This design was run with a modified .lib file in place of the original IHP SG13G2 PDK's. Gate delays, capacitances and power were changed (see the excerpt below), so these are not the results of the original IHP SG13G2. The PDK's .lef, .gds and wire RC files are unchanged.

<file path="config.mk">
export PLATFORM = ihp-sg13g2
export DESIGN_NAME = lsu_mem
export DESIGN_NICKNAME = d
export VERILOG_FILES = /design/src/rtl/lsu_mem.sv
export SDC_FILE = /design/constraint.sdc
export NUM_CORES = 1
export LEC_CHECK = 0
export BUFFER_PORTS_ARGS = -buffer_cell sg13g2_buf_4
export CORE_MARGIN = 20
export CORE_UTILIZATION = 53
export CTS_CLUSTER_DIAMETER = 40
export DETAILED_ROUTE_END_ITERATION = 7
export HOLD_SLACK_MARGIN = 0.05
export LIB_FILES = /design/modified/sg13g2_stdcell_typ_1p20V_25C.lib
export PLACE_DENSITY = 0.81
export SKIP_LAST_GASP = 1
export SLEW_MARGIN = 20
export SYNTH_ARGS = -nofsm -noshare
export SYNTH_HDL_FRONTEND = slang
export SYNTH_SLANG_ARGS = --single-unit
</file>
<file path="constraint.sdc">
create_clock -name clk -period 2.6 [get_ports clk]
set_input_delay 0.26 -clock clk [delete_from_list [all_inputs] [get_ports clk]]
set_output_delay 0.26 -clock clk [all_outputs]
set_load 0.01 [all_outputs]
</file>
<file path="src/rtl/lsu_mem.sv">
// lsu_mem: load/store unit between execute and write-back. Drives a req/ack data bus,
// steers store lanes, extends load data and reports misaligned/illegal/timeout faults.
module lsu_mem #(
  parameter int unsigned TIMEOUT = 255
) (
  input  logic        clk,
  input  logic        rst,
  input  logic        valid_in,
  input  logic [6:0]  operation,
  input  logic [2:0]  funct3,
  input  logic [31:0] alu_result,
  input  logic [31:0] data_rs2,
  output logic        stall,
  output logic        wb_valid,
  output logic [31:0] wb_data,
  output logic        exc,
  output logic [1:0]  exc_code,
  output logic        mem_req,
  output logic        mem_we,
  output logic [31:0] mem_addr,
  output logic [3:0]  mem_be,
  output logic [31:0] mem_wdata,
  input  logic        mem_ack,
  input  logic [31:0] mem_rdata
);
  // state | meaning
  // IDLE  | waiting for valid_in; decodes and classifies on accept
  // REQ   | bus request outstanding; waits for mem_ack or timeout
  // DONE  | one-cycle wb_valid/exc pulse; core advances on this edge
  typedef enum logic [1:0] {IDLE = 2'd0, REQ = 2'd1, DONE = 2'd2} state_t;

  localparam logic [6:0] OP_LOAD  = 7'b0000011;
  localparam logic [6:0] OP_STORE = 7'b0100011;
  localparam logic [7:0] TMR_LOAD = 8'(TIMEOUT - 1);

  state_t      r_state;
  logic [7:0]  r_timer;
  logic [1:0]  r_off;
  logic [2:0]  r_f3;

  logic        w_is_load;
  logic        w_is_store;
  logic        w_illegal;
  logic        w_misalign;
  logic [3:0]  w_be;
  logic [31:0] w_wdata;
  logic [7:0]  w_byte;
  logic [15:0] w_half;
  logic [31:0] w_ld;

  assign w_is_load  = (operation == OP_LOAD);
  assign w_is_store = (operation == OP_STORE);
  assign stall      = valid_in & (r_state != DONE);

  always_comb begin
    w_illegal = 1'b0;
    if (w_is_load)
      w_illegal = (funct3 == 3'b011) || (funct3 == 3'b110) || (funct3 == 3'b111);
    else if (w_is_store)
      w_illegal = (funct3 > 3'b010);
  end

  // funct3[1:0] encodes access size for both signed and unsigned loads
  assign w_misalign = ((funct3[1:0] == 2'b01) && alu_result[0]) ||
                      ((funct3[1:0] == 2'b10) && (alu_result[1:0] != 2'b00));

  always_comb begin
    w_be    = 4'b1111;
    w_wdata = 32'd0;
    if (w_is_store) begin
      case (funct3[1:0])
        2'b00: begin
          w_be    = 4'b0001 << alu_result[1:0];
          w_wdata = {4{data_rs2[7:0]}};
        end
        2'b01: begin
          w_be    = alu_result[1] ? 4'b1100 : 4'b0011;
          w_wdata = {2{data_rs2[15:0]}};
        end
        default: begin
          w_be    = 4'b1111;
          w_wdata = data_rs2;
        end
      endcase
    end
  end

  assign w_byte = mem_rdata[{r_off, 3'b000} +: 8];
  assign w_half = mem_rdata[{r_off[1], 4'b0000} +: 16];

  always_comb begin
    case (r_f3)
      3'b000:  w_ld = {{24{w_byte[7]}}, w_byte};
      3'b001:  w_ld = {{16{w_half[15]}}, w_half};
      3'b100:  w_ld = {24'd0, w_byte};
      3'b101:  w_ld = {16'd0, w_half};
      default: w_ld = mem_rdata;
    endcase
  end

  always_ff @(posedge clk) begin
    if (rst) begin
      r_state   <= IDLE;
      r_timer   <= 8'd0;
      r_off     <= 2'd0;
      r_f3      <= 3'd0;
      wb_valid  <= 1'b0;
      wb_data   <= 32'd0;
      exc       <= 1'b0;
      exc_code  <= 2'b00;
      mem_req   <= 1'b0;
      mem_we    <= 1'b0;
      mem_addr  <= 32'd0;
      mem_be    <= 4'd0;
      mem_wdata <= 32'd0;
    end else begin
      case (r_state)
        IDLE: begin
          if (valid_in) begin
            r_state <= DONE;
            if (!w_is_load && !w_is_store) begin
              wb_data  <= alu_result;
              wb_valid <= 1'b1;
            end else if (w_illegal) begin
              exc      <= 1'b1;
              exc_code <= 2'b11;
            end else if (w_misalign) begin
              exc      <= 1'b1;
              exc_code <= 2'b01;
            end else begin
              mem_req   <= 1'b1;
              mem_we    <= w_is_store;
              mem_addr  <= {alu_result[31:2], 2'b00};
              mem_be    <= w_be;
              mem_wdata <= w_wdata;
              r_off     <= alu_result[1:0];
              r_f3      <= funct3;
              r_timer   <= TMR_LOAD;
              r_state   <= REQ;
            end
          end
        end
        REQ: begin
          // an ack arriving on the last permitted cycle still completes the access
          if (mem_ack) begin
            mem_req  <= 1'b0;
            wb_valid <= 1'b1;
            wb_data  <= mem_we ? 32'd0 : w_ld;
            r_state  <= DONE;
          end else if (r_timer == 8'd0) begin
            mem_req  <= 1'b0;
            exc      <= 1'b1;
            exc_code <= 2'b10;
            r_state  <= DONE;
          end else begin
            r_timer <= r_timer - 8'd1;
          end
        end
        DONE: begin
          wb_valid <= 1'b0;
          exc      <= 1'b0;
          exc_code <= 2'b00;
          r_state  <= IDLE;
        end
        default: r_state <= IDLE;
      endcase
    end
  end
endmodule

</file>
<file path="ihp-sg13g2_excerpts/config.mk">
# From ihp-sg13g2/config.mk (excerpt)
# The design's config.mk overrides what is set with ?=.
export DONT_USE_CELLS += \
sg13g2_lgcp_1 \
sg13g2_sighold \
sg13g2_slgcp_1 \
sg13g2_dfrbp_2
export MIN_ROUTING_LAYER    ?= Metal2
export MAX_ROUTING_LAYER    ?= Metal5
</file>
<file path="ihp-sg13g2_excerpts/tech.lef">
# From ihp-sg13g2/lef/sg13g2_tech.lef (excerpt)
LAYER Metal1
  TYPE ROUTING ;
  DIRECTION HORIZONTAL ;
  PITCH 0.42 ;
  WIDTH 0.16 ;
END Metal1
LAYER Metal2
  TYPE ROUTING ;
  DIRECTION VERTICAL ;
  PITCH 0.48 ;
  WIDTH 0.20 ;
END Metal2
LAYER Metal3
  TYPE ROUTING ;
  DIRECTION HORIZONTAL ;
  PITCH 0.42 ;
  WIDTH 0.20 ;
END Metal3
LAYER Metal4
  TYPE ROUTING ;
  DIRECTION VERTICAL ;
  PITCH 0.48 ;
  WIDTH 0.20 ;
END Metal4
LAYER Metal5
  TYPE ROUTING ;
  DIRECTION HORIZONTAL ;
  PITCH 0.42 ;
  WIDTH 0.20 ;
END Metal5
# From ihp-sg13g2/lef/sg13g2_stdcell.lef (excerpt)
SITE CoreSite
  CLASS CORE ;
  SIZE 0.48 BY 3.78 ;
END CoreSite
</file>
<file path="ihp-sg13g2_excerpts/setRC.tcl">
# From ihp-sg13g2/setRC.tcl (excerpt)
# kohm/um and pF/um, for estimates until the routed wires are extracted.
set_layer_rc -layer Metal2 -resistance 2.53519E-03 -capacitance 1.69121E-04
set_layer_rc -layer Metal3 -resistance 1.54329E-03 -capacitance 1.82832E-04
set_layer_rc -layer Metal4 -resistance 6.31424E-04 -capacitance 1.66454E-04
set_layer_rc -layer Metal5 -resistance 6.84051E-04 -capacitance 8.57431E-05
set_wire_rc -signal -resistance 2.07259E-03 -capacitance 1.73072E-04
set_wire_rc -clock -resistance 2.48603E-03 -capacitance 1.44812E-04
</file>
<file path="ihp-sg13g2_excerpts/modified/cells.lib">
/* modified .lib (not the original values) */
/* An excerpt, not the whole library; the values are the modified ones that the flow read. Cells:
   for some kinds of gate, the type with the most total area after synthesis of run 1. It also
   covers part of the worst setup path after layout of run 1. Some of that path's arcs have their
   delay table, with only the index points near the path's slews and loads. Where several tables fit
   an arc's edges, the slowest sets its delay; tables that set no delay on this path are left out.
   The other tables are samples, cut to their first index points. Other cells, attributes and tables
   are omitted. */
/* /design/modified/sg13g2_stdcell_typ_1p20V_25C.lib (modified) */
library (sg13g2_stdcell_typ_1p20V_25C) {
  delay_model : table_lookup;
  capacitive_load_unit (1,pf);
  leakage_power_unit : "1pW";
  time_unit : "1ns";
  voltage_unit : "1V";
  input_threshold_pct_fall : 50;
  input_threshold_pct_rise : 50;
  nom_voltage : 1.2;
  output_threshold_pct_fall : 50;
  output_threshold_pct_rise : 50;
  slew_lower_threshold_pct_fall : 20;
  slew_lower_threshold_pct_rise : 20;
  slew_upper_threshold_pct_fall : 80;
  slew_upper_threshold_pct_rise : 80;
  power_lut_template (POWER_7x7ds1) {
    variable_1 : input_transition_time;
    variable_2 : total_output_net_capacitance;
  }
  lu_table_template (TIMING_DELAY_7x7ds1) {
    variable_1 : input_net_transition;
    variable_2 : total_output_net_capacitance;
  }
  power_lut_template (passive_POWER_7x1ds1) {
    variable_1 : input_transition_time;
  }
  cell (sg13g2_a21oi_1) {
    area : 9.072;
    cell_leakage_power : 175.15;
    pin (Y) {
      direction : "output";
      function : "!((A1*A2)+B1)";
      internal_power () {
        related_pin : "B1";
        rise_power (POWER_7x7ds1) {
          index_1 ("0.0186, 0.0966");
          index_2 ("0.001, 0.0234, 0.039");
          values ( \
            "0.00138901, 0.00166615, 0.00164058", \
            "0.00135219, 0.00151201, 0.00154175" \
          );
        }
      }
    }
    pin (A1) {
      direction : "input";
      capacitance : 0.00313448;
      rise_capacitance : 0.00310536;
      fall_capacitance : 0.0031636;
    }
    pin (A2) {
      direction : "input";
      capacitance : 0.00317147;
      rise_capacitance : 0.00321965;
      fall_capacitance : 0.00312329;
    }
    pin (B1) {
      direction : "input";
      capacitance : 0.00299342;
      rise_capacitance : 0.00306675;
      fall_capacitance : 0.0029201;
    }
  }
  cell (sg13g2_a21oi_2) {
    area : 14.5152;
    pin (Y) {
      direction : "output";
      function : "!((A1*A2)+B1)";
      timing () {
        related_pin : "B1";
        timing_sense : negative_unate;
        timing_type : combinational;
        when : "(A1 * !A2)";
        cell_fall (TIMING_DELAY_7x7ds1) {
          index_1 ("0.174, 0.3294");
          index_2 ("0.001, 0.0468");
          values ( \
            "0.0826579, 0.256274", \
            "0.103388, 0.341666" \
          );
        }
      }
    }
    pin (A1) {
      direction : "input";
      capacitance : 0.00604556;
      rise_capacitance : 0.00598843;
      fall_capacitance : 0.00610268;
    }
    pin (A2) {
      direction : "input";
      capacitance : 0.00632349;
      rise_capacitance : 0.00641821;
      fall_capacitance : 0.00622877;
    }
    pin (B1) {
      direction : "input";
      capacitance : 0.00586571;
      rise_capacitance : 0.00601292;
      fall_capacitance : 0.0057185;
    }
  }
  cell (sg13g2_and3_1) {
    area : 12.7008;
    cell_leakage_power : 142.262;
    pin (X) {
      direction : "output";
      function : "(A*B*C)";
      timing () {
        related_pin : "A";
        timing_sense : positive_unate;
        timing_type : combinational;
        cell_rise (TIMING_DELAY_7x7ds1) {
          index_1 ("0.0186, 0.0966");
          index_2 ("0.001, 0.0234, 0.039");
          values ( \
            "0.147437, 0.271433, 0.343532", \
            "0.199588, 0.324422, 0.396993" \
          );
        }
      }
    }
    pin (A) {
      direction : "input";
      capacitance : 0.00213;
      rise_capacitance : 0.00212402;
      fall_capacitance : 0.00213598;
    }
    pin (B) {
      direction : "input";
      capacitance : 0.0021121;
      rise_capacitance : 0.00214749;
      fall_capacitance : 0.00207672;
    }
    pin (C) {
      direction : "input";
      capacitance : 0.00211888;
      rise_capacitance : 0.00216435;
      fall_capacitance : 0.00207341;
    }
  }
  cell (sg13g2_buf_1) {
    area : 7.2576;
    cell_leakage_power : 157.753;
    pin (X) {
      direction : "output";
      function : "A";
    }
    pin (A) {
      direction : "input";
      capacitance : 0.00185598;
      rise_capacitance : 0.00188004;
      fall_capacitance : 0.00183192;
    }
  }
  cell (sg13g2_buf_4) {
    area : 14.5152;
    pin (X) {
      direction : "output";
      function : "A";
      timing () {
        related_pin : "A";
        timing_sense : positive_unate;
        timing_type : combinational;
        cell_fall (TIMING_DELAY_7x7ds1) {
          index_1 ("0.0186, 0.0966");
          index_2 ("0.001, 0.0936, 0.156");
          values ( \
            "0.0917936, 0.18617, 0.238227", \
            "0.146772, 0.242631, 0.294919" \
          );
        }
      }
    }
    pin (A) {
      direction : "input";
      capacitance : 0.00303576;
      rise_capacitance : 0.00316454;
      fall_capacitance : 0.00290699;
    }
  }
  cell (sg13g2_dfrbpq_1) {
    area : 48.9888;
    cell_leakage_power : 484.99;
    pin (Q) {
      direction : "output";
      function : "IQ";
      timing () {
        related_pin : "CLK";
        timing_sense : non_unate;
        timing_type : rising_edge;
        cell_rise (TIMING_DELAY_7x7ds1) {
          index_1 ("0.0186, 0.0966, 0.174");
          index_2 ("0.001, 0.0234");
          values ( \
            "0.187574, 0.265867", \
            "0.23266, 0.311642", \
            "0.263462, 0.3423" \
          );
        }
      }
    }
    pin (CLK) {
      direction : "input";
      capacitance : 0.00207726;
      rise_capacitance : 0.00222701;
      fall_capacitance : 0.00190255;
      internal_power () {
        rise_power (passive_POWER_7x1ds1) {
          index_1 ("0.0186, 0.0966, 0.174");
          values ( \
            "0.00806416, 0.00778216, 0.00780144" \
          );
        }
      }
    }
    pin (D) {
      direction : "input";
      capacitance : 0.00106471;
      rise_capacitance : 0.00105715;
      fall_capacitance : 0.00107229;
    }
    pin (RESET_B) {
      direction : "input";
      capacitance : 0.00381499;
      rise_capacitance : 0.00382244;
      fall_capacitance : 0.00380879;
    }
    ff (IQ,IQN) {
      clear : "RESET_B'";
      clocked_on : "CLK";
      next_state : "D";
    }
  }
  cell (sg13g2_dlygate4sd3_1) {
    area : 16.3296;
    pin (X) {
      direction : "output";
      function : "A";
      timing () {
        related_pin : "A";
        timing_sense : positive_unate;
        timing_type : combinational;
        cell_fall (TIMING_DELAY_7x7ds1) {
          index_1 ("0.0186, 0.0966");
          index_2 ("0.001, 0.0234");
          values ( \
            "0.527627, 0.642466", \
            "0.59105, 0.705854" \
          );
        }
      }
    }
    pin (A) {
      direction : "input";
      capacitance : 0.00123143;
      rise_capacitance : 0.00121619;
      fall_capacitance : 0.00124669;
    }
  }
  cell (sg13g2_inv_1) {
    area : 5.4432;
    cell_leakage_power : 66.1534;
    pin (Y) {
      direction : "output";
      function : "!(A)";
      timing () {
        related_pin : "A";
        timing_sense : negative_unate;
        timing_type : combinational;
        cell_rise (TIMING_DELAY_7x7ds1) {
          index_1 ("0.0186, 0.0966, 0.174");
          index_2 ("0.001, 0.0234, 0.039");
          values ( \
            "0.0215929, 0.0891417, 0.134544", \
            "0.0418251, 0.133748, 0.180959", \
            "0.0519323, 0.169082, 0.221799" \
          );
        }
      }
    }
    pin (A) {
      direction : "input";
      capacitance : 0.00263805;
      rise_capacitance : 0.00268566;
      fall_capacitance : 0.00259045;
    }
  }
  cell (sg13g2_mux2_1) {
    area : 18.144;
    cell_leakage_power : 246.339;
    pin (X) {
      direction : "output";
      function : "(!S*A0)+(S*A1)";
      timing () {
        related_pin : "A0";
        timing_sense : positive_unate;
        timing_type : combinational;
        cell_rise (TIMING_DELAY_7x7ds1) {
          index_1 ("0.0186, 0.0966, 0.174");
          index_2 ("0.001, 0.0234, 0.039");
          values ( \
            "0.120532, 0.228273, 0.295996", \
            "0.174713, 0.282962, 0.350832", \
            "0.211583, 0.321194, 0.389282" \
          );
        }
      }
    }
    pin (A0) {
      direction : "input";
      capacitance : 0.00272494;
      rise_capacitance : 0.00276655;
      fall_capacitance : 0.00268332;
    }
    pin (A1) {
      direction : "input";
      capacitance : 0.00282692;
      rise_capacitance : 0.00286836;
      fall_capacitance : 0.00278547;
    }
    pin (S) {
      direction : "input";
      capacitance : 0.0049493;
      rise_capacitance : 0.00499466;
      fall_capacitance : 0.00490395;
    }
  }
  cell (sg13g2_nand2_1) {
    area : 7.2576;
    cell_leakage_power : 144.617;
    pin (Y) {
      direction : "output";
      function : "!(A*B)";
      timing () {
        related_pin : "B";
        timing_sense : negative_unate;
        timing_type : combinational;
        cell_fall (TIMING_DELAY_7x7ds1) {
          index_1 ("0.174, 0.3294, 0.6408");
          index_2 ("0.001, 0.0234, 0.039");
          values ( \
            "0.140545, 0.373082, 0.501604", \
            "0.175433, 0.470413, 0.615019", \
            "0.221777, 0.62186, 0.799987" \
          );
        }
      }
      internal_power () {
        related_pin : "B";
        rise_power (POWER_7x7ds1) {
          index_1 ("0.0186, 0.0966, 0.174");
          index_2 ("0.001, 0.0234");
          values ( \
            "0.00113171, 0.00121731", \
            "0.0010432, 0.00113833", \
            "0.0011107, 0.00110255" \
          );
        }
      }
    }
    pin (A) {
      direction : "input";
      capacitance : 0.0024819;
      rise_capacitance : 0.00251777;
      fall_capacitance : 0.00244603;
    }
    pin (B) {
      direction : "input";
      capacitance : 0.00256118;
      rise_capacitance : 0.00266259;
      fall_capacitance : 0.00245977;
    }
  }
  cell (sg13g2_nor3_1) {
    area : 9.072;
    cell_leakage_power : 193.021;
    pin (Y) {
      direction : "output";
      function : "!(A+B+C)";
    }
    pin (A) {
      direction : "input";
      capacitance : 0.00219802;
      rise_capacitance : 0.00216819;
      fall_capacitance : 0.00222783;
    }
    pin (B) {
      direction : "input";
      capacitance : 0.00220625;
      rise_capacitance : 0.00219923;
      fall_capacitance : 0.00221327;
    }
    pin (C) {
      direction : "input";
      capacitance : 0.00211609;
      rise_capacitance : 0.00217261;
      fall_capacitance : 0.00205958;
    }
  }
  cell (sg13g2_nor4_1) {
    area : 10.8864;
    pin (Y) {
      direction : "output";
      function : "!(A+B+C+D)";
      timing () {
        related_pin : "B";
        timing_sense : negative_unate;
        timing_type : combinational;
        cell_rise (TIMING_DELAY_7x7ds1) {
          index_1 ("0.0186, 0.0966, 0.174, 0.3294");
          index_2 ("0.001, 0.0234");
          values ( \
            "0.16313, 0.55539", \
            "0.199971, 0.594037", \
            "0.224609, 0.624913", \
            "0.259361, 0.683854" \
          );
        }
      }
    }
    pin (A) {
      direction : "input";
      capacitance : 0.00218033;
      rise_capacitance : 0.00215525;
      fall_capacitance : 0.0022054;
    }
    pin (B) {
      direction : "input";
      capacitance : 0.00219219;
      rise_capacitance : 0.00218553;
      fall_capacitance : 0.00219885;
    }
    pin (C) {
      direction : "input";
      capacitance : 0.0021698;
      rise_capacitance : 0.0021799;
      fall_capacitance : 0.00215969;
    }
    pin (D) {
      direction : "input";
      capacitance : 0.00206779;
      rise_capacitance : 0.00213486;
      fall_capacitance : 0.00200073;
    }
  }
  cell (sg13g2_o21ai_1) {
    area : 9.072;
    cell_leakage_power : 258.346;
    pin (Y) {
      direction : "output";
      function : "!((A1+A2)*B1)";
      timing () {
        related_pin : "A1";
        timing_sense : negative_unate;
        timing_type : combinational;
        cell_rise (TIMING_DELAY_7x7ds1) {
          index_1 ("0.0186, 0.0966");
          index_2 ("0.001, 0.0234");
          values ( \
            "0.0975886, 0.326495", \
            "0.139209, 0.373807" \
          );
        }
      }
    }
    pin (A1) {
      direction : "input";
      capacitance : 0.0023938;
      rise_capacitance : 0.00245957;
      fall_capacitance : 0.00232803;
    }
    pin (A2) {
      direction : "input";
      capacitance : 0.00237183;
      rise_capacitance : 0.00250455;
      fall_capacitance : 0.0022391;
    }
    pin (B1) {
      direction : "input";
      capacitance : 0.00227884;
      rise_capacitance : 0.00234273;
      fall_capacitance : 0.00221494;
    }
  }
  cell (sg13g2_or2_1) {
    area : 9.072;
    cell_leakage_power : 213.705;
    pin (X) {
      direction : "output";
      function : "(A+B)";
      timing () {
        related_pin : "A";
        timing_sense : positive_unate;
        timing_type : combinational;
        cell_rise (TIMING_DELAY_7x7ds1) {
          index_1 ("0.0186, 0.0966, 0.174");
          index_2 ("0.001, 0.0234, 0.039");
          values ( \
            "0.0873684, 0.189629, 0.25695", \
            "0.144972, 0.248043, 0.315447", \
            "0.18212, 0.286539, 0.353879" \
          );
        }
      }
    }
    pin (A) {
      direction : "input";
      capacitance : 0.00165406;
      rise_capacitance : 0.00164773;
      fall_capacitance : 0.00166039;
    }
    pin (B) {
      direction : "input";
      capacitance : 0.00153907;
      rise_capacitance : 0.0015738;
      fall_capacitance : 0.00150433;
    }
  }
  cell (sg13g2_tiehi) {
    area : 7.2576;
    cell_leakage_power : 88.2605;
    pin (L_HI) {
      direction : "output";
      function : "1";
    }
  }
}
</file>
(results with the modified .lib)
The excerpt's cells in the synthesized netlist of run 1
{"cell_type": "dfrbpq_1", "count": 119, "total_area_um2": 5829.7}
{"cell_type": "a21oi_1", "count": 92, "total_area_um2": 834.6}
{"cell_type": "nand2_1", "count": 109, "total_area_um2": 791.1}
{"cell_type": "o21ai_1", "count": 50, "total_area_um2": 453.6}
{"cell_type": "inv_1", "count": 55, "total_area_um2": 299.4}
{"cell_type": "buf_1", "count": 38, "total_area_um2": 275.8}
{"cell_type": "nor3_1", "count": 24, "total_area_um2": 217.7}
{"cell_type": "buf_4", "count": 10, "total_area_um2": 145.2}
{"cell_type": "nor4_1", "count": 13, "total_area_um2": 141.5}
{"cell_type": "mux2_1", "count": 7, "total_area_um2": 127.0}
{"cell_type": "and3_1", "count": 7, "total_area_um2": 88.9}
{"cell_type": "or2_1", "count": 5, "total_area_um2": 45.4}
{"cell_type": "a21oi_2", "count": 1, "total_area_um2": 14.5}
{"cell_type": "tiehi", "count": 1, "total_area_um2": 7.3}
{"cell_type": "types not in the excerpt (20)", "count": 201, "total_area_um2": 2460.8}
{"cell_type": "total", "count": 732, "total_area_um2": 11732.4}

Cell delays on the worst setup path of the routed design of run 1
Loads are pin plus wire capacitance. Wire resistance can move a delay away from a plain table lookup.
{"block": "layout_launch", "path_kind": "input to register", "port_arrival_ns": 0.2600}
{"cell_type": "dlygate4sd3_1", "pins": "A->X", "edge_in_out": "fall->fall", "input_wire_delay_ns": 0.0000, "in_slew_ns": 0.0001, "fanout": 1, "output_load_pF": 0.0092, "cell_delay_ns": 0.5547, "out_arrival_ns": 0.8148}
{"cell_type": "buf_4", "pins": "A->X", "edge_in_out": "fall->fall", "input_wire_delay_ns": 0.0002, "in_slew_ns": 0.0805, "fanout": 4, "output_load_pF": 0.0147, "cell_delay_ns": 0.1495, "out_arrival_ns": 0.9644}
{"cell_type": "nor4_1", "pins": "C->Y", "edge_in_out": "fall->rise", "input_wire_delay_ns": 0.0002, "in_slew_ns": 0.0408, "fanout": 1, "output_load_pF": 0.0078, "cell_delay_ns": 0.2728, "out_arrival_ns": 1.2374}
{"cell_type": "a21oi_2", "pins": "B1->Y", "edge_in_out": "rise->fall", "input_wire_delay_ns": 0.0001, "in_slew_ns": 0.2830, "fanout": 6, "output_load_pF": 0.0210, "cell_delay_ns": 0.1929, "out_arrival_ns": 1.4303}
{"cell_type": "nor4_1", "pins": "B->Y", "edge_in_out": "fall->rise", "input_wire_delay_ns": 0.0002, "in_slew_ns": 0.1704, "fanout": 2, "output_load_pF": 0.0058, "cell_delay_ns": 0.3087, "out_arrival_ns": 1.7393}
{"cell_type": "buf_2", "pins": "A->X", "edge_in_out": "rise->rise", "input_wire_delay_ns": 0.0000, "in_slew_ns": 0.3096, "fanout": 6, "output_load_pF": 0.0345, "cell_delay_ns": 0.2993, "out_arrival_ns": 2.0386}
{"cell_type": "buf_1", "pins": "A->X", "edge_in_out": "rise->rise", "input_wire_delay_ns": 0.0015, "in_slew_ns": 0.1258, "fanout": 7, "output_load_pF": 0.0328, "cell_delay_ns": 0.2697, "out_arrival_ns": 2.3098}
{"cell_type": "nand2_1", "pins": "B->Y", "edge_in_out": "rise->fall", "input_wire_delay_ns": 0.0006, "in_slew_ns": 0.2052, "fanout": 1, "output_load_pF": 0.0090, "cell_delay_ns": 0.2356, "out_arrival_ns": 2.5459}
{"cell_type": "a21oi_1", "pins": "A2->Y", "edge_in_out": "fall->rise", "input_wire_delay_ns": 0.0002, "in_slew_ns": 0.1562, "fanout": 1, "output_load_pF": 0.0066, "cell_delay_ns": 0.2203, "out_arrival_ns": 2.7664}
{"block": "layout_path_end", "arrival_time_ns": 2.7665, "t_required_ns": 2.9354, "path_slack_ns": 0.1689}

(results with the modified .lib)
==> results of run 1 <==
## worst reg2reg max path, stage delays in order, from the launching register on
cell      delay [ns]
dfrbpq_1        0.27
nand2b_1        0.30
buf_1           0.29
nor2_2          0.30
and2_1          0.30
buf_1           0.29
nor3_1          0.14
nor4_1          0.23
## power groups by stage
stage / Combinational, W / Clock, W / Sequential, W
6_report: 0.000342 / 0.00237 / 0.00186
5_1_grt: 0.000373 / 0.00247 / 0.00186
4_1_cts: 0.000330 / 0.00237 / 0.00186
3_5_place_dp: 0.000304 / 0 / 0.00188
3_3_place_gp: 0.000302 / 0 / 0.00188
2_1_floorplan: 0.000115 / 0 / 0.00188
## sequential cells by signal, indices dropped and copies added (netlist names)
name,count
mem_be,4
r_f3,3
mem_wdata,32
mem_addr,30
mem_we,1
mem_req,1
wb_data,32
exc,1
r_state,2
wb_valid,1
r_timer,8
r_off,2
exc_code,2
## final timing paths
check / to / startpoint / depth (start not counted)
setup / recovery: mem_addr[17]$_SDFFE_PP0P_ / funct3[2] / 9
hold / removal: mem_addr[28]$_SDFFE_PP0P_ / alu_result[28] / 3
setup reg to reg: r_timer[4]$_SDFFE_PP0P_ / r_state[1]$_SDFFE_PP0P_ / 7
hold reg to reg: exc$_SDFFE_PP0P_ / exc$_SDFFE_PP0P_ / 2
## stage by stage
stage	setup slack (ns)	setup TNS (ns)
after floorplan	0.651	0
after global placement	0.202	0
after detailed placement	0.133	0
after CTS	0.182	0
final	0.169	0
after global routing	-0.0131	-0.0131
## metal layers
metal	GRT usage, %	part of all wire (%)	up-vias
Metal4	0.646	5.6	4
Metal5	0	0.078	-
Metal3	18.9	44	244
Metal2	31.3	51	3071
Metal1	-	-	3404
## Yosys cell counts (2+ instances only)
master / count
a21o_1: 9
nor2b_1: 18
nand3b_1: 34
and2_1: 4
nand2_1: 109
nor2_1: 23
or3_1: 2
mux2_1: 7
nand2b_1: 5
and3_1: 7
nor3_1: 24
dfrbpq_1: 119
or2_1: 5
o21ai_1: 50
buf_1: 38
a22oi_1: 35
buf_2: 11
nor2_2: 2
nand3_1: 4
buf_8: 11
buf_16: 2
inv_1: 55
nor4_1: 13
a221oi_1: 35
a21oi_1: 92
buf_4: 10
## repair_timing
action / in CTS / in global routing
hold endpoints to repair: 25 / 1
hold buffers: 25 / 1
setup buffers: 0 / 3
setup endpoints to repair: 0 / 10
resized for setup: 0 / 1
## cell usage in the layout (no fill, tap or decap), types with 9 or more instances in the layout
cell and count:
buf_8 33, dlygate4sd3_1 26, tiehi 119, a22oi_1 35, nor2_1 23, buf_4 214, nand3b_1 34, buf_2 14
dfrbpq_1 119, a21o_1 9, nor2b_1 18, nand2_1 109, nor3_1 24, nor4_1 13, buf_16 16, a221oi_1 35
buf_1 87, inv_1 55, a21oi_1 92, o21ai_1 50
## cell type report
type	instances	area [µm²]
clock buffer	58	1590
fill	828	3780
inverter	55	299
multi-input combinational	484	4720
sequential	119	5830
tie	121	878
timing repair buffer	332	4210
## logic make-up (layout without fill, tap and decap cells)
| kind of cell | Yosys count | count (layout) | share of synthesized area, % |
|---|---|---|---|
| DFF | 119 | 119 | 49.7 |
| AOI/OAI and AO/OA | 222 | 222 | 19.6 |
| and+or+nand+nor | 255 | 255 | 19.5 |
| muxes | 7 | 7 | 1.08 |
| buffers and inverters | 127 | 445 | 9.97 |
| other | 2 | 121 | 0.124 |
==> results.json, run 1 <==
{
  "antenna_found_initial": 0,
  "cts_buffer_depth": 3,
  "cp_max_fo": 7,
  "synth.avg_cell_area_um2": 16.0,
  "route.detailed.wl_per_inst_um": 28.4,
  "post_layout_nonfiller_instances": 1169,
  "synth_warnings": 1,
  "cp.arrival_ns": 2.77,
  "fp.dieH_um": 189,
  "critical_path.n_buffers_inverters": 4,
  "num_io_pins": 217,
  "place_hpwl_mm": 24.9,
  "syn-cell-area_um2": 11700,
  "cts_tree": "built",
  "design.core.area_um2": 21300,
  "critical_path_required_ns": 2.94,
  "status": "finished with violations",
  "place.gp.congestion": 0.593,
  "htree_levels": 5,
  "max_cap_viol_count": 0,
  "cell_internal_pwr_w": 0.00375,
  "timing.slew.headroom_pct": 81.2,
  "effective_utilization_at_floorplan_pct": 55.1,
  "syn_inst": 732,
  "vias": 6723,
  "max_clock_freq_ghz": 0.411,
  "insertion_delay_ns": 0.53,
  "metal4RoutedLength_mm": 1.86,
  "cts.reportedPaths.clkPinSlew_ns": 0.04,
  "power.switching_w": 0.000820,
  "top_family_by_delay_on_critical_path": "buffers and inverters",
  "critical_path.most_common_cell": "nor4_1",
  "post_detailed_route_count_of_antenna_violating_nets": 0,
  "std_cell_rows": 38,
  "clock_power_share_pct": 51.9,
  "area_share_of_the_leading_cell_type_in_the_synthesized_netlist_pct": 49.7,
  "placed_area_um2": 15500,
  "finalPower_w": 0.00457,
  "floorplan.die_area_um2": 35600,
  "power_frac_comb_pct": 7.5,
  "grt_remaining_overflow": 0,
  "grt_use_total_pct": 12.3,
  "setup_viol": 0,
  "drv_slew": 0,
  "clkSinkCount": 119,
  "final_period_minus_worst_setup_slack_ns": 2.43,
  "grt_first_pass_wirelength_mm": 49.9,
  "seq_area_frac_synth_pct": 49.7,
  "post-place-cells": 1082,
  "layout-drive-gt1-share_pct": 24.1,
  "crit_path_max_incr_delay_ns": 0.55,
  "tapCellCount": 0,
  "cts.root.buffer_cell": "buf_8",
  "tritonroute_pass_1_iters": 5,
  "synth.top_cells.by_area": "dfrbpq_1 (50%), a21oi_1 (7.1%), nand2_1 (6.7%)",
  "antenna-diode-count": 0,
  "violations": "fanout limit",
  "numPortBuffers": 214,
  "metal3WireLength_mm": 14.4,
  "fanout_violations": 1,
  "ys_seq_elements": 119,
  "finalClockSkew_ns": 0.00884,
  "fin_util_pct": 82.2,
  "area_leader_netlist": "dfrbpq_1",
  "fin_crit_sh_pct": 93.5,
  "drt_drc_violations_left": 0,
  "endpoint_kind": "flop",
  "ff2ff_setup_slack_ns": 0.27,
  "netlist-cell-type-count": 34,
  "crit_path_cell_trace": "dlygate4sd3_1, buf_4, nor4_1, a21oi_2, nor4_1, buf_2, buf_1, nand2_1, a21oi_1",
  "num-nets-final": 1272,
  "first_global_vias": 6827,
  "sequentialPowerShare_pct": 40.7,
  "number_of_buffers_created_by_cts": 49,
  "wl_metal2_mm": 16.8,
  "setup.worst_path.class": "in -> reg",
  "hold_violations": 0,
  "drtIter0Drc": 601,
  "stdcell_area_um2": 17500,
  "netSwitchingFraction_pct": 17.9,
  "layout-area-overhead-vs-synth_pct": 49.3,
  "cellPowerDensity_nw_per_um2": 261,
  "dominantRegCellSynth": "dfrbpq_1",
  "timing.hold.ws_ns": 0.0730,
  "worst_hold_path_class": "in -> reg",
  "max_rail_drop_vdd_mv": 6.70,
  "chipWidth_um": 189,
  "grt_start_max_net_pins": 17,
  "critPathLaunchType": "input pin",
  "p_leak_nw": 561,
  "detail_route.wirelength_mm": 33.2,
  "slew_of_the_pin_with_the_lowest_slew_margin_ns": 0.470,
  "post_drt_via_cell_ratio": 5.75,
  "worst_path_max_delay_cell": "dlygate4sd3_1"
}
Note: power is estimated with default switching activity, not from simulation.
==> inputs of run 2 (changes only) <==
--- a/config.mk
+++ b/config.mk
@@ -9,3 +9,3 @@
 export CORE_MARGIN = 20
-export CORE_UTILIZATION = 53
+export CORE_UTILIZATION = 39
 export CTS_CLUSTER_DIAMETER = 40
@@ -14,3 +14,3 @@
 export LIB_FILES = /design/modified/sg13g2_stdcell_typ_1p20V_25C.lib
-export PLACE_DENSITY = 0.81
+export PLACE_DENSITY = 0.62
 export SKIP_LAST_GASP = 1
==> constraint.sdc (replaced) <==
create_clock -name clk -period 2.6 [get_ports clk]
set_input_delay 0.13 -clock clk [delete_from_list [all_inputs] [get_ports clk]]
set_output_delay 0.13 -clock clk [all_outputs]
set_load 0.01 [all_outputs]
(results with the modified .lib)
==> results.json, run 2 (synthesized netlist as in run 1, its figures left out) <==
{
  "status": "finished with violations",
  "violations": "fanout limit",
  "max_cap_viol_count": 0,
  "grt_use_total_pct": 9.91,
  "power.switching_w": 0.000808,
  "cp_max_fo": 8,
  "cp.arrival_ns": 2.80,
  "worst_path_max_delay_cell": "dlygate4sd3_1",
  "netSwitchingFraction_pct": 17.6,
  "design.core.area_um2": 29500,
  "floorplan.die_area_um2": 45600,
  "place.gp.congestion": 0.578,
  "most_common_cell_after_layout_fill_and_taps_aside": "buf_4",
  "stdcell_area_um2": 18400,
  "htree_levels": 5,
  "sequentialPowerShare_pct": 40.4,
  "cts_buffer_depth": 3,
  "number_of_buffers_created_by_cts": 49,
  "cellPowerDensity_nw_per_um2": 250,
  "layout-area-overhead-vs-synth_pct": 56.7,
  "cts.repair_timing.setup_buffer_count": 0,
  "cts_tree": "built",
  "slew_of_the_pin_with_the_lowest_slew_margin_ns": 0.452,
  "drt_drc_violations_left": 0,
  "fanout_violations": 1,
  "most-common-layout-cells": "buf_4 (214), dfrbpq_1 (119), tiehi (119)",
  "tapCellCount": 0,
  "rsz0062_at_grt": "no",
  "reg.largest.list": "mem_wdata x32, wb_data x32, mem_addr x30",
  "setup_viol": 0,
  "max_clock_freq_ghz": 0.409,
  "grt_remaining_overflow": 0,
  "detail_route.wirelength_mm": 33.7,
  "antenna_found_initial": 0,
  "first_global_vias": 7052,
  "crit_path_cell_trace": "dlygate4sd3_1, buf_4, nor4_1, a21oi_2, or4_1, buf_2, buf_1, nand2_1, a21oi_1",
  "crit_path_max_incr_delay_ns": 0.56,
  "finalClockSkew_ns": 0.00886,
  "cell_internal_pwr_w": 0.00379,
  "post_drt_via_cell_ratio": 5.45,
  "fin_crit_sh_pct": 94.1,
  "antenna-diode-count": 0,
  "tritonroute_pass_1_iters": 4,
  "fp.dieH_um": 213,
  "worst_hold_path_class": "in -> reg",
  "timing.slew.headroom_pct": 82.0,
  "critical_path_required_ns": 2.95,
  "std_cell_rows": 45,
  "finalSetupTns_ns": 0,
  "cts.reportedPaths.clkPinSlew_ns": 0.03,
  "chipWidth_um": 213,
  "layout-drive-gt1-share_pct": 23.0,
  "drtIter0Drc": 399,
  "cts.root.buffer_cell": "buf_8",
  "vias": 6640,
  "numPortBuffers": 214,
  "final_period_minus_worst_setup_slack_ns": 2.45,
  "hold_violations": 0,
  "num-nets-final": 1322,
  "placed_area_um2": 15500,
  "drv_slew": 0,
  "grt_first_pass_wirelength_mm": 50.5,
  "max_rail_drop_vdd_mv": 15.1,
  "clock_power_share_pct": 51.2,
  "post_detailed_route_count_of_antenna_violating_nets": 0,
  "endpoint_kind": "flop",
  "route.detailed.wl_per_inst_um": 27.6,
  "p_leak_nw": 1250,
  "grt_start_max_net_pins": 17,
  "place_hpwl_mm": 26.6,
  "critPathLaunchType": "input pin",
  "clkSinkCount": 119,
  "setup.worst_path.class": "in -> reg",
  "num_io_pins": 217,
  "timing.hold.ws_ns": 0.0620,
  "insertion_delay_ns": 0.54,
  "effective_utilization_at_floorplan_pct": 39.8,
  "power_frac_comb_pct": 8.4
}
==> run 2: cell count changes in the layout (fill, tap and decap cells not counted), sizes merged <==
cell,previous run,this run
dlygate4sd3,26,82
buf,364,358
==> run 2: final timing paths <==
path / to / slack [ns] / start / cells past startpoint
setup reg to reg: wb_data[18]$_SDFFE_PP0P_ / 0.34 / r_state[0]$_SDFFE_PP0P_ / 6
setup / recovery: mem_addr[17]$_SDFFE_PP0P_ / 0.15 / alu_result[0] / 9
hold reg to reg: exc$_SDFFE_PP0P_ / 0.38 / exc$_SDFFE_PP0P_ / 2
hold / removal: mem_wdata[10]$_SDFFE_PP0P_ / 0.06 / data_rs2[10] / 4
==> run 2: through the flow <==
stage | worst slack [ns] | util [%] | std cells | power, W
after global placement | 0.233 | 52.5 | 1079 | 0.00219
after detailed placement | 0.174 | 52.5 | 1079 | 0.00219
final | 0.153 | 62.4 | 1219 | 0.00460
after floorplan | 0.760 | - | 851 | 0.00200
after CTS | 0.219 | 62.4 | 1219 | 0.00462
after global routing | 0.0245 | 62.4 | 1219 | 0.00478
==> run 2: cell type report <==
cell class	instances	area (µm²)
clock buffers	58	1590
fillers	1533	11100
inverters	55	299
multi-input cells	484	4720
flip-flops and latches	119	5830
tie cells	121	878
repair buffers	382	5070
==> run 2: power by group through the flow <==
stage | sequential [W] | combinational (W) | clock, W
2_1_floorplan | 0.00188 | 0.000115 | 0
3_3_place_gp | 0.00188 | 0.000309 | 0
3_5_place_dp | 0.00188 | 0.000309 | 0
4_1_cts | 0.00186 | 0.000382 | 0.00238
5_1_grt | 0.00186 | 0.000422 | 0.00250
6_report | 0.00186 | 0.000386 | 0.00236
==> run 2: routing by layer <==
metal   up-vias  global-route usage [%]  wire length, µm
Metal5        -                       0                0
Metal2     3006                    24.2            17500
Metal3      122                    16.2            15600
Metal4        0                   0.166              639
Metal1     3512                       -                -
==> run 2: worst max-delay path: cells and delay by family <==
family	cells	cell delay [ns]
buffers and inverters	4	1.29
AOI/OAI and AO/OA	2	0.40
and+or+nand+nor	3	0.98
==> run 2: timing repair <==
item / 4_1_cts / 5_1_grt
hold endpoints to repair: 98 / 0
hold buffers: 82 / 0
setup endpoints to repair: 0 / 2
gates resized for setup: 0 / 1
==> inputs of run 3 (changes only) <==
Settings changed: ABC_AREA set to 1.
(results with the modified .lib)
==> results.json, run 3 <==
{
  "status": "finished with violations",
  "violations": "fanout limit",
  "number_of_buffers_created_by_cts": 49,
  "grt_use_metal4_pct": 0.0480,
  "drtIter0Drc": 285,
  "cp.arrival_ns": 2.70,
  "synth.top_cells.by_area": "dfrbpq_1 (49%), nor2_1 (10%), o21ai_1 (9.1%)",
  "syn_inst": 844,
  "hold_violations": 0,
  "most-common-layout-cells": "buf_4 (214), nor2_1 (165), o21ai_1 (120)",
  "wl_metal2_mm": 16.2,
  "place.gp.congestion": 0.578,
  "route.detailed.wl_per_inst_um": 24.9,
  "first_global_vias": 7203,
  "drt_drc_violations_left": 0,
  "gr-usage-metal2_pct": 21.9,
  "critical_path_required_ns": 2.96,
  "n_fill_cell": 1621,
  "max_cap_viol_count": 0,
  "post_drt_via_cell_ratio": 5.22,
  "worst_r2r_path_depth": 7,
  "metal3WireLength_mm": 15.9,
  "grt_first_pass_wirelength_mm": 49.0,
  "cp_max_fo": 8,
  "numPortBuffers": 214,
  "ys_seq_elements": 119,
  "fanout_violations": 1,
  "std_cell_rows": 45,
  "post-place-cells": 1199,
  "max_rail_drop_vdd_mv": 4.10,
  "reg.largest.list": "mem_wdata x32, wb_data x32, mem_addr x30",
  "cts.root.buffer_cell": "buf_8",
  "synth.avg_cell_area_um2": 14.2,
  "clkSinkCount": 119,
  "floorplan.die_area_um2": 46400,
  "fp.dieH_um": 215,
  "synth_warnings": 1,
  "p_leak_nw": 1260,
  "post_layout_nonfiller_instances": 1311,
  "post-synth-top-count-cell": "nor2_1",
  "cts_buffer_depth": 3,
  "timing.slew.headroom_pct": 79.7,
  "seq_area_frac_synth_pct": 48.6,
  "slew_of_the_pin_with_the_lowest_slew_margin_ns": 0.509,
  "design.core.area_um2": 29800,
  "setup.worst_path.class": "in -> reg",
  "grt_use_total_pct": 9.39,
  "worst_hold_path_class": "in -> reg",
  "global_route.usage.metal3_pct": 16.2,
  "endpoint_kind": "flop",
  "dominantRegCellSynth": "dfrbpq_1",
  "vias": 6840,
  "cts.repair_timing.setup_buffer_count": 0,
  "synthTopCellsByCount": "nor2_1 (165), o21ai_1 (120), dfrbpq_1 (119)",
  "setup_viol": 0,
  "detail_route.wirelength_mm": 32.7,
  "num-nets-final": 1414,
  "tapCellCount": 0,
  "finalSetupTns_ns": 0,
  "layout-drive-gt1-share_pct": 22.9,
  "most_common_cell_after_layout_fill_and_taps_aside": "buf_4",
  "area_leader_netlist": "dfrbpq_1",
  "cts_tree": "built",
  "layout-area-overhead-vs-synth_pct": 53.1,
  "cts.reportedPaths.clkPinSlew_ns": 0.03,
  "grt_remaining_overflow": 0,
  "fin_crit_sh_pct": 90.0,
  "whs_path_depth": 5,
  "drv_slew": 0,
  "final_period_minus_worst_setup_slack_ns": 2.34,
  "chipWidth_um": 215,
  "antenna_found_initial": 0,
  "metal4RoutedLength_um": 587,
  "post_detailed_route_count_of_antenna_violating_nets": 0,
  "effective_utilization_at_floorplan_pct": 40.2,
  "cellPowerDensity_nw_per_um2": 250,
  "critPathLaunchType": "input pin",
  "area_share_of_the_leading_cell_type_in_the_synthesized_netlist_pct": 48.6,
  "htree_levels": 5,
  "grt_busiest_layer": "Metal2",
  "finalClockSkew_ns": 0.0103,
  "num_io_pins": 217,
  "max_clock_freq_ghz": 0.427,
  "netlist-cell-type-count": 26,
  "rsz0062_at_grt": "no",
  "antenna-diode-count": 0,
  "grt_start_max_net_pins": 17,
  "syn-cell-area_um2": 12000,
  "insertion_delay_ns": 0.54,
  "place_hpwl_mm": 26.4,
  "tritonroute_pass_1_iters": 5
}
-- run 3: cell types whose count changed after synthesis, sizes merged, moves of 7 or more --
cell    before  now
nor4        14    1
nor2        25  169
and3         7    0
nor3        24   34
nand2      109   56
a221oi      35    6
a21o         9    0
a21oi       93  101
o21ai       50  120
inv         55  106
nand3b      34    5
buf         72   62
-- run 3: final timing paths --
check | startpoint | end | slack [ns]
max | funct3[2] | mem_addr[19]$_SDFFE_PP0P_ | 0.26
min | data_rs2[23] | mem_wdata[23]$_SDFFE_PP0P_ | 0.07
max reg2reg | r_state[0]$_SDFFE_PP0P_ | mem_addr[19]$_SDFFE_PP0P_ | 0.44
min reg2reg | wb_valid$_SDFFE_PP0P_ | wb_valid$_SDFFE_PP0P_ | 0.42
-- run 3: area by class of cell --
cell class | count | area [µm²] | area share (%)
flip-flops and latches | 119 | 5830 | 31.7
repair buffers | 352 | 4610 | 25.1
multi-input cells | 555 | 4880 | 26.6
clock buffers | 58 | 1590 | 8.63
inverters | 106 | 581 | 3.16
tie cells | 121 | 878 | 4.78
-- run 3: power by group --
part	switching, W	internal, W
sequential	0.0000170	0.00185
clock	0.000614	0.00174
combinational	0.000174	0.000196
total	0.000805	0.00378
-- run 3: repair_timing --
action	in CTS	in global routing
hold endpoints to repair	85	0
resized for setup	0	2
hold buffers	54	0
setup endpoints to repair	0	18
-- run 3: logic make-up (layout without fill, tap and decap cells) --
family | count (synthesis) | in the layout | share of synthesized area [%]
and+or+nand+nor | 287 | 287 | 19.4
AOI/OAI and AO/OA | 266 | 266 | 21.0
buffers and inverters | 168 | 516 | 10.6
DFF | 119 | 119 | 48.6
other | 2 | 121 | 0.121
muxes | 2 | 2 | 0.303
-- run 3: stage by stage --
stage	instance area, µm²	hold WS, ns	utilization, %	setup slack [ns]	power (W)
6_report	18400	0.0749	61.6	0.259	0.00459
5_1_grt	18400	0.0731	61.6	0.0254	0.00476
4_1_cts	18400	0.0533	61.6	0.0964	0.00461
3_5_place_dp	15900	0.382	53.3	0.0998	0.00220
3_3_place_gp	15900	0.378	53.3	0.292	0.00220
2_1_floorplan	12900	0.270	-	0.952	0.00201
-- run 3: metal layers --
layer | up-vias | part of all wire (%)
Metal1 | 3682 | -
Metal2 | 3055 | 50
Metal3 | 103 | 49
Metal4 | 0 | 1.8
Metal5 | - | 0
-- run 3: critical path, stage by stage --
cell	delay [ns]
dlygate4sd3_1	0.53
buf_4	0.13
inv_1	0.06
nor2_1	0.07
nor2b_1	0.18
nand2_2	0.17
nor2_1	0.12
inv_1	0.11
nor2_2	0.22
buf_1	0.38
buf_1	0.32
o21ai_1	0.14
a21oi_1	0.14
